<file path="src/rtl/mult_ctrl_if.sv">
// Strobe and handshake bundle between the multiplier sequencer and its accumulator datapath.
// The master side is the sequencer; the slave side is the accumulator owner.
interface mult_ctrl_if;
  logic St;
  logic M;
  logic Load;
  logic Ad;
  logic Sh;
  logic Done;
  logic Busy;

  modport master (
    input  St,
    input  M,
    output Load,
    output Ad,
    output Sh,
    output Done,
    output Busy
  );

  modport slave (
    output St,
    output M,
    input  Load,
    input  Ad,
    input  Sh,
    input  Done,
    input  Busy
  );
endinterface

</file>
<file path="src/rtl/mult_ctrl.sv">
// Shift-and-add multiplier sequencer: N shift steps, an add before each step whose multiplier
// bit is 1, and a Start/Done handshake toward the datapath owner.
module mult_ctrl #(
  parameter int unsigned N = 16
) (
  input  logic        Clk,
  input  logic        Rst,
  mult_ctrl_if.master bus
);

  localparam int unsigned KW = (N > 1) ? $clog2(N) : 1;
  localparam logic [KW-1:0] KLast = KW'(N - 1);

  typedef enum logic [1:0] {
    StIdle,
    StChk,
    StShift,
    StDone
  } state_e;

  state_e        state_q;
  logic [KW-1:0] k_q;
  logic          done_q;
  logic          busy_q;
  logic          load;
  logic          add;
  logic          shift;
  logic          k_last;

  // Strobes are combinational so the accumulator acts in the same cycle as the decision.
  always_comb begin
    load   = (state_q == StIdle) && bus.St && !Rst;
    add    = (state_q == StChk) && bus.M;
    shift  = ((state_q == StChk) && !bus.M) || (state_q == StShift);
    k_last = (k_q == KLast);
  end

  always_ff @(posedge Clk or posedge Rst) begin
    if (Rst) begin
      state_q <= StIdle;
      k_q     <= '0;
      done_q  <= 1'b0;
      busy_q  <= 1'b0;
    end else begin
      unique case (state_q)
        StIdle: begin
          k_q <= '0;
          if (bus.St) begin
            state_q <= StChk;
            busy_q  <= 1'b1;
          end
        end
        StChk: begin
          if (bus.M) begin
            state_q <= StShift;
          end else begin
            k_q <= k_q + KW'(1);
            if (k_last) begin
              state_q <= StDone;
              done_q  <= 1'b1;
            end
          end
        end
        StShift: begin
          k_q <= k_q + KW'(1);
          if (k_last) begin
            state_q <= StDone;
            done_q  <= 1'b1;
          end else begin
            state_q <= StChk;
          end
        end
        StDone: begin
          state_q <= StIdle;
          done_q  <= 1'b0;
          busy_q  <= 1'b0;
        end
        default: begin
          state_q <= StIdle;
          done_q  <= 1'b0;
          busy_q  <= 1'b0;
        end
      endcase
    end
  end

  assign bus.Load = load;
  assign bus.Ad   = add;
  assign bus.Sh   = shift;
  assign bus.Done = done_q;
  assign bus.Busy = busy_q;

endmodule
</file>
<file path="src/flat_wrapper.sv">
// flat-port wrapper written by rule: the top's interface ports become plain ports
module mult_ctrl_flat 
#(
  parameter int unsigned N = 16
)
  (Clk, Rst, bus_St, bus_M, bus_Load, bus_Ad, bus_Sh, bus_Done, bus_Busy);
  mult_ctrl_if bus_i ();
  input  logic Clk;
  input  logic Rst;
  input wire logic [$bits(bus_i.St)-1:0] bus_St;
  input wire logic [$bits(bus_i.M)-1:0] bus_M;
  output wire logic [$bits(bus_i.Load)-1:0] bus_Load;
  output wire logic [$bits(bus_i.Ad)-1:0] bus_Ad;
  output wire logic [$bits(bus_i.Sh)-1:0] bus_Sh;
  output wire logic [$bits(bus_i.Done)-1:0] bus_Done;
  output wire logic [$bits(bus_i.Busy)-1:0] bus_Busy;
  assign bus_i.St = bus_St;
  assign bus_i.M = bus_M;
  assign bus_Load = bus_i.Load;
  assign bus_Ad = bus_i.Ad;
  assign bus_Sh = bus_i.Sh;
  assign bus_Done = bus_i.Done;
  assign bus_Busy = bus_i.Busy;
  mult_ctrl #(.N(N)) u_core (.Clk(Clk), .Rst(Rst), .bus(bus_i));
endmodule
</file>
<file path="config.mk">
export PLATFORM = ihp-sg13g2
export DESIGN_NAME = mult_ctrl_flat
export DESIGN_NICKNAME = d
export VERILOG_FILES = /design/src/rtl/mult_ctrl_if.sv /design/src/rtl/mult_ctrl.sv /design/src/flat_wrapper.sv
export SDC_FILE = /design/constraint.sdc
export NUM_CORES = 1
export LEC_CHECK = 0
export BUFFER_PORTS_ARGS = -buffer_cell sg13g2_buf_2
export CORE_AREA = 22 22 85 88
export CTS_CLUSTER_DIAMETER = 200
export DETAILED_ROUTE_END_ITERATION = 10
export DIE_AREA = 0 0 107 110
export GPL_TIMING_DRIVEN = 0
export REMOVE_ABC_BUFFERS = 1
export SLEW_MARGIN = 5
export SYNTH_ARGS = -nofsm -noshare
export SYNTH_HDL_FRONTEND = slang
export SYNTH_SLANG_ARGS = --single-unit
</file>
<file path="constraint.sdc">
create_clock -name Clk -period 0.8 [get_ports Clk]
set_clock_uncertainty 0.1 [all_clocks]
set_input_delay 0.16 -clock Clk [delete_from_list [all_inputs] [get_ports Clk]]
set_output_delay 0.16 -clock Clk [all_outputs]
set_load 0.01 [all_outputs]
</file>
==> run_results.csv, run 1 <==
group,metric,value,unit
status,status,"finished with violations",
status,violations,"negative setup slack",
route,dr_wl_metal3,693,um
clock_network,clk_latency,150,ps
power_and_ir_drop,switching_share,0.293,
floorplan,num_tap_cells,0,
clock_network,cts.sinks,8,
global_routing,grt_pass1_wl,2800,um
clock_network,h-tree-depth,1,
yosys,synth_seq_area_share,0.493,
route,vias,449,
placed_design,place_congestion,0.487,
power_and_ir_drop,combPwrFrac,0.457,
setup_path,critPathBufInv,3,
clock_network,cts_buffers,3,
route,wirelength,1730,um
layout,n_antenna_cell,0,
yosys,synth_top_area_cell,"dfrbpq_1",
route,drt_iter0_drc,37,
route,wl_per_cell,23.4,um
floorplan,fp-row-count,17,
yosys,ys_warn_count,1,
setup_path,crit_path_frequent_cell,"buf_8",
setup_path,critPathMaxFanout,7,
timing,maxSlewHeadroom,0.942,
timing,fin_hold_ws,122,ps
setup_path,cp_top_family,"buffers and inverters",
floorplan,pin_count,9,
route,viasPerCell,6.07,
power_and_ir_drop,power.share.sequential,0.454,
timing,fmax,1040,MHz
route,wl_metal4,61,um
route,drc,0,
global_routing,grt_overflow,0,
global_routing,grtUsageTotal,0.0224,
placed_design,dp_slack,-240,ps
route,ant_nets,0,
yosys,synthTopCellsByCount,"dfrbpq_1, a21oi_1, inv_1, o21ai_1, nand2_1",
layout,fin_util,0.282,
route,drt-pass1-iter-count,4,
clock_network,cts_tree,"built",
timing,layout_setup_ws,-164,ps
global_routing,grt_start_max_net_pins,9,
placed_design,dpl.hpwl,1070,um
placed_design,dp.cells,60,
timing,finalCriticalPeriod,964,ps
placed_design,place_area,865,um^2
clock_network,clk_pin_slew,50,ps
power_and_ir_drop,p_per_area,1560,nW/um^2
setup_path,cpMaxStageDelayCell,"dfrbpq_2",
clock_network,cts_root_buffer,"buf_2",
layout,drive_gt1_frac,0.432,
floorplan,initial_core_util,0.197,
setup_path,critPathCaptureType,"flip-flop",
global_routing,grt_pass1_vias,449,
clock_network,cts_hold_buf,0,
timing,setup_viol,11,
yosys,synth_top_area_frac,0.493,
route,routedLengthmetal2,975,um
job,max_cap_violations,0,
yosys,yosys_register_bits,8,
setup_path,cpPeakStageDelay,200,ps
layout,design_area,1140,um^2
worst_hold_path,hp-class,"in2reg",
setup_path,cp.required,740,ps
power_and_ir_drop,p_leak,186,nW
power_and_ir_drop,p_int,1.26,mW
layout,area_delta_synth_final,43.2,%
yosys,synth_cell_types,18,
yosys,synth_ff_type,"dfrbpq_1",
timing,rsz0062_at_grt,"yes",
floorplan,core,4040,um^2
setup_path,crit_chain,"buf_8 > buf_8 > o21ai_1 > buf_4 > and3_1 > nor3_2",
setup_path,startpoint_type,"flip-flop",
floorplan,fp.dieH,110,um
power_and_ir_drop,finalPower,1.78,mW
timing,hold_violations,0,
yosys,syn_avg_cell_area,15.9,um^2
power_and_ir_drop,power_switching,0.521,mW
clock_network,cts.path.max_buffers,2,
timing,setup_tns,-1240,ps
timing,drv_fanout,0,
yosys,yosys-top-cells-area,"dfrbpq_1, a21oi_1, o21ai_1",
placed_design,io_buffer_count,8,
timing,fin_crit_sh,1.21,
setup_path,critPathArrivalTime,900,ps
yosys,synth.most_common_cell,"dfrbpq_1",
timing,tightest_slew,146,ps
layout,nets,80,
power_and_ir_drop,p_clk_frac,0.089,
layout,fillers,285,
global_routing,antenna_found_initial,0,
power_and_ir_drop,max-vdd-ir-drop,10600,uV
setup_path,critPathKind,"reg2reg",
layout,fin_cells,74,
yosys,syn-instance-count,50,
timing,drv_slew,0,
floorplan,die-area,11800,um^2
floorplan,die_w,107,um
yosys,syn_area,795,um^2
path summary, 6_finish.rpt:
check | startpoint | endpoint | slack [ps] | cells past startpoint
worst max-delay path | u_core.state_q[1] | u_core.k_q[3] | -160 | 6
worst max register to register | u_core.state_q[1] | u_core.k_q[3] | -160 | 6
worst min-delay path | bus_St | u_core.bus.Busy | 120 | 3
min in group asynchronous | Rst | u_core.state_q[1] | 140 | 2
max in group asynchronous | Rst | u_core.k_q[0] | 270 | 3
worst min register to register | u_core.k_q[3] | u_core.k_q[3] | 210 | 2
logic make-up after synthesis:
family,count (synthesis),synth area share
buffers and inverters,8,0.0799
AOI/OAI and AO/OA,15,0.185
DFF,8,0.493
xor gates and xnor gates,1,0.0183
and+or+nand+nor,18,0.224
area by class of cell:
type / count / area, um^2 / area share
clock buffer: 3 / 27.2 / 0.0239
inverter: 6 / 38.1 / 0.0335
multi-input combinational: 34 / 388 / 0.341
sequential: 8 / 396 / 0.348
timing repair buffer: 23 / 288 / 0.254
power groups by stage:
stage	sequential [mW]	clock, mW	combinational (mW)
4_1_cts	0.800	0.163	0.659
3_3_place_gp	0.830	0	0.346
5_1_grt	0.819	0.185	0.889
2_1_floorplan	0.812	0	0.253
6_report	0.807	0.158	0.812
3_5_place_dp	0.785	0	0.430
cell usage in the layout, fill, tap and decap left out, types with 2 or more instances in the layout:
cell type,synthesis,final
a21o_1,2,2
and3_1,3,3
nor3_2,1,3
a21oi_2,0,5
a22oi_1,2,2
o21ai_1,5,5
nor2b_1,3,3
buf_1,1,7
nand2_1,4,3
dfrbpq_1,8,6
inv_1,6,5
buf_2,0,12
buf_8,1,6
dfrbpq_2,0,2
worst reg2reg max path, delay by kind of cell, from the launching register on:
| family | cells | stage delay [ps] |
|---|---|---|
| AO/OA/AOI/OAI | 1 | 90 |
| AND/OR/NAND/NOR | 2 | 160 |
| flip-flops | 1 | 200 |
| buffers and inverters | 3 | 300 |
layer usage:
| metal | track usage | share of wire | up-vias |
|---|---|---|---|
| Metal1 | - | - | 225 |
| Metal2 | 0.0568 | 0.56 | 209 |
| Metal3 | 0.0350 | 0.40 | 15 |
| Metal4 | 0 | 0.035 | 0 |
| Metal5 | 0 | 0 | - |
registers in the layout (all words and copies together) (netlist names):
register and flops:
u_core.k_q 4, u_core.state_q 2, u_core.bus.Done 1, u_core.bus.Busy 1
timing repair:
item	4_1_cts	5_1_grt
pin swaps	10	5
setup buffers	9	2
endpoints found under the setup margin	11	11
resized for setup	21	8
Note: power is estimated with default switching activity, not from simulation.
==> run 2, diff against run 1 <==
BUFFER_PORTS_ARGS = default   (was -buffer_cell sg13g2_buf_2)
DONT_BUFFER_PORTS = 1   (was default)
==> run 2 against run 1 <==
The flow still finishes with violations (negative setup slack). Flip-flop and latch count unchanged. Via count shrank 7.6%. Die area is the same. Worst hold slack worse by 91 ps. Cell count down 5.4%. Sequential share of layout area grew 2.5 points.
==> run_results.csv, run 2 (synthesis gave the netlist of run 1 again) <==
group,metric,value,unit
timing,setup_tns,-1010,ps
clock_network,cts_tree,"built",
timing,maxSlewHeadroom,0.910,
worst_hold_path,hp-class,"in2reg",
route,routedLengthmetal2,1040,um
layout,largest-register,"u_core.k_q",
timing,setup_viol,11,
route,drt-pass1-iter-count,4,
setup_path,critPathMaxFanout,3,
job,max_cap_violations,0,
floorplan,initial_core_util,0.197,
global_routing,grt_pass1_wl,2620,um
layout,area_delta_synth_final,34.0,%
clock_network,clk_latency,160,ps
global_routing,grtUsageTotal,0.0221,
layout,n_antenna_cell,0,
placed_design,dpl.hpwl,1020,um
route,vias,415,
setup_path,critPathCaptureType,"output port",
floorplan,fp.dieH,110,um
global_routing,grt_pass1_vias,421,
floorplan,core,4040,um^2
setup_path,cp.required,540,ps
layout,nets,76,
power_and_ir_drop,max-vdd-ir-drop,5960,uV
layout,drive_gt1_frac,0.357,
power_and_ir_drop,p_int,1.22,mW
power_and_ir_drop,switching_share,0.301,
power_and_ir_drop,p_clk_frac,0.099,
timing,fmax,1070,MHz
layout,mostFrequentLayoutCells,"buf_1, buf_2, inv_1, o21ai_1, dfrbpq_1",
timing,tightest_slew,225,ps
setup_path,critPathKind,"reg2out",
global_routing,antenna_found_initial,0,
timing,layout_setup_ws,-136,ps
timing,drv_slew,0,
status,status,"finished with violations",
route,drc,0,
power_and_ir_drop,finalPower,1.75,mW
route,wl_per_cell,25.4,um
layout,final_common_cell,"buf_1",
timing,fin_crit_sh,1.17,
clock_network,h-tree-depth,1,
layout,multiInputGateArea,376,um^2
clock_network,cts_hold_buf,0,
setup_path,cpMaxStageDelayCell,"dfrbpq_2",
placed_design,io_buffer_count,0,
route,drt_iter0_drc,17,
clock_network,cts_root_buffer,"buf_2",
clock_network,cts.sinks,8,
power_and_ir_drop,power.share.sequential,0.465,
power_and_ir_drop,p_leak,190,nW
floorplan,die_w,107,um
global_routing,grt_overflow,0,
power_and_ir_drop,power_switching,0.527,mW
floorplan,die-area,11800,um^2
route,dr_wl_metal3,730,um
timing,hold_violations,0,
layout,register_area,397,um^2
setup_path,r2r_cells,6,
setup_path,cpPeakStageDelay,200,ps
timing,drv_fanout,0,
floorplan,fp-row-count,17,
layout,largest_reg_flops,4,
route,viasPerCell,5.93,
route,ant_nets,0,
global_routing,grt_start_max_net_pins,9,
setup_path,crit_chain,"buf_8 > inv_8 > buf_4 > a21o_1",
layout,fillers,290,
timing,rsz0062_at_grt,"yes",
floorplan,pin_count,9,
status,violations,"negative setup slack",
power_and_ir_drop,p_per_area,1640,nW/um^2
floorplan,num_tap_cells,0,
route,wl_metal4,12,um
worst_hold_path,hold_depth,2,
layout,top_regs,"u_core.k_q x4, u_core.state_q x2",
timing,finalCriticalPeriod,936,ps
power_and_ir_drop,combPwrFrac,0.436,
clock_network,cts_buffers,3,
clock_network,clk_pin_slew,50,ps
setup_path,critPathArrivalTime,680,ps
route,wirelength,1780,um
placed_design,place_congestion,0.479,
setup_path,startpoint_type,"flip-flop",
clock_network,cts.path.max_buffers,2,
run 2: cell types whose count changed in the layout (fill, tap and decap cells not counted):
| cell | previous run | this run |
|---|---|---|
| buf_1 | 7 | 9 |
| a21oi_1 | 1 | 4 |
| inv_4 | 1 | 0 |
| dfrbpq_2 | 2 | 3 |
| buf_8 | 6 | 4 |
| nor2b_1 | 3 | 2 |
| buf_2 | 12 | 8 |
| inv_8 | 0 | 1 |
| nor2b_2 | 0 | 1 |
| dfrbpq_1 | 6 | 5 |
| a21oi_2 | 5 | 2 |
run 2: layout make-up:
class	count	share of cell area
Clock buffer	3	0.0256
Inverter	6	0.0426
Multi-Input combinational cell	34	0.353
Sequential cell	8	0.373
Timing Repair Buffer	19	0.206
run 2: power by group through the flow:
stage	clock network (mW)	logic, mW	registers (mW)
2_1_floorplan	0	0.253	0.812
3_3_place_gp	0	0.289	0.842
3_5_place_dp	0	0.371	0.798
4_1_cts	0.168	0.564	0.806
5_1_grt	0.194	0.840	0.827
6_report	0.174	0.763	0.815
run 2: stage by stage:
stage | utilization | instances | hold slack (ps) | instance area [um^2] | setup WS (ps)
after floorplan | - | 48 | 169 | 764 | -111
after global placement | 0.189 | 48 | 184 | 764 | -236
after detailed placement | 0.196 | 52 | 188 | 793 | -270
after CTS | 0.237 | 64 | 34.3 | 956 | -113
after global routing | 0.264 | 70 | 21.6 | 1070 | -186
final | 0.264 | 70 | 31.0 | 1070 | -136
run 2: worst paths after layout:
path                                   start           endpoint  slack [ps]
max                        u_core.state_q[0]             bus_Sh        -140
min                                   bus_St    u_core.bus.Busy          30
max reg2reg                u_core.state_q[0]  u_core.state_q[0]        -120
min reg2reg                    u_core.k_q[2]      u_core.k_q[2]         210
max in group asynchronous                Rst    u_core.bus.Busy         260
min in group asynchronous                Rst  u_core.state_q[1]          50
run 2: per-layer routing:
layer | GRT usage | vias to the layer above | part of all wire
Metal1 | - | 220 | -
Metal2 | 0.0527 | 189 | 0.58
Metal3 | 0.0373 | 6 | 0.41
Metal4 | 0 | 0 | 0.0067
Metal5 | 0 | - | 0
run 2: timing repair:
action | CTS | global route
endpoints found under the setup margin | 10 | 11
pin swaps | 8 | 7
gates resized for setup | 16 | 11
setup buffers | 9 | 6
run 2: critical path: cells and delay by family (launching register included):
family | cells | cell delay (ps)
flip-flops | 1 | 200
buffers and inverters | 3 | 180
AO/OA/AOI/OAI | 1 | 130
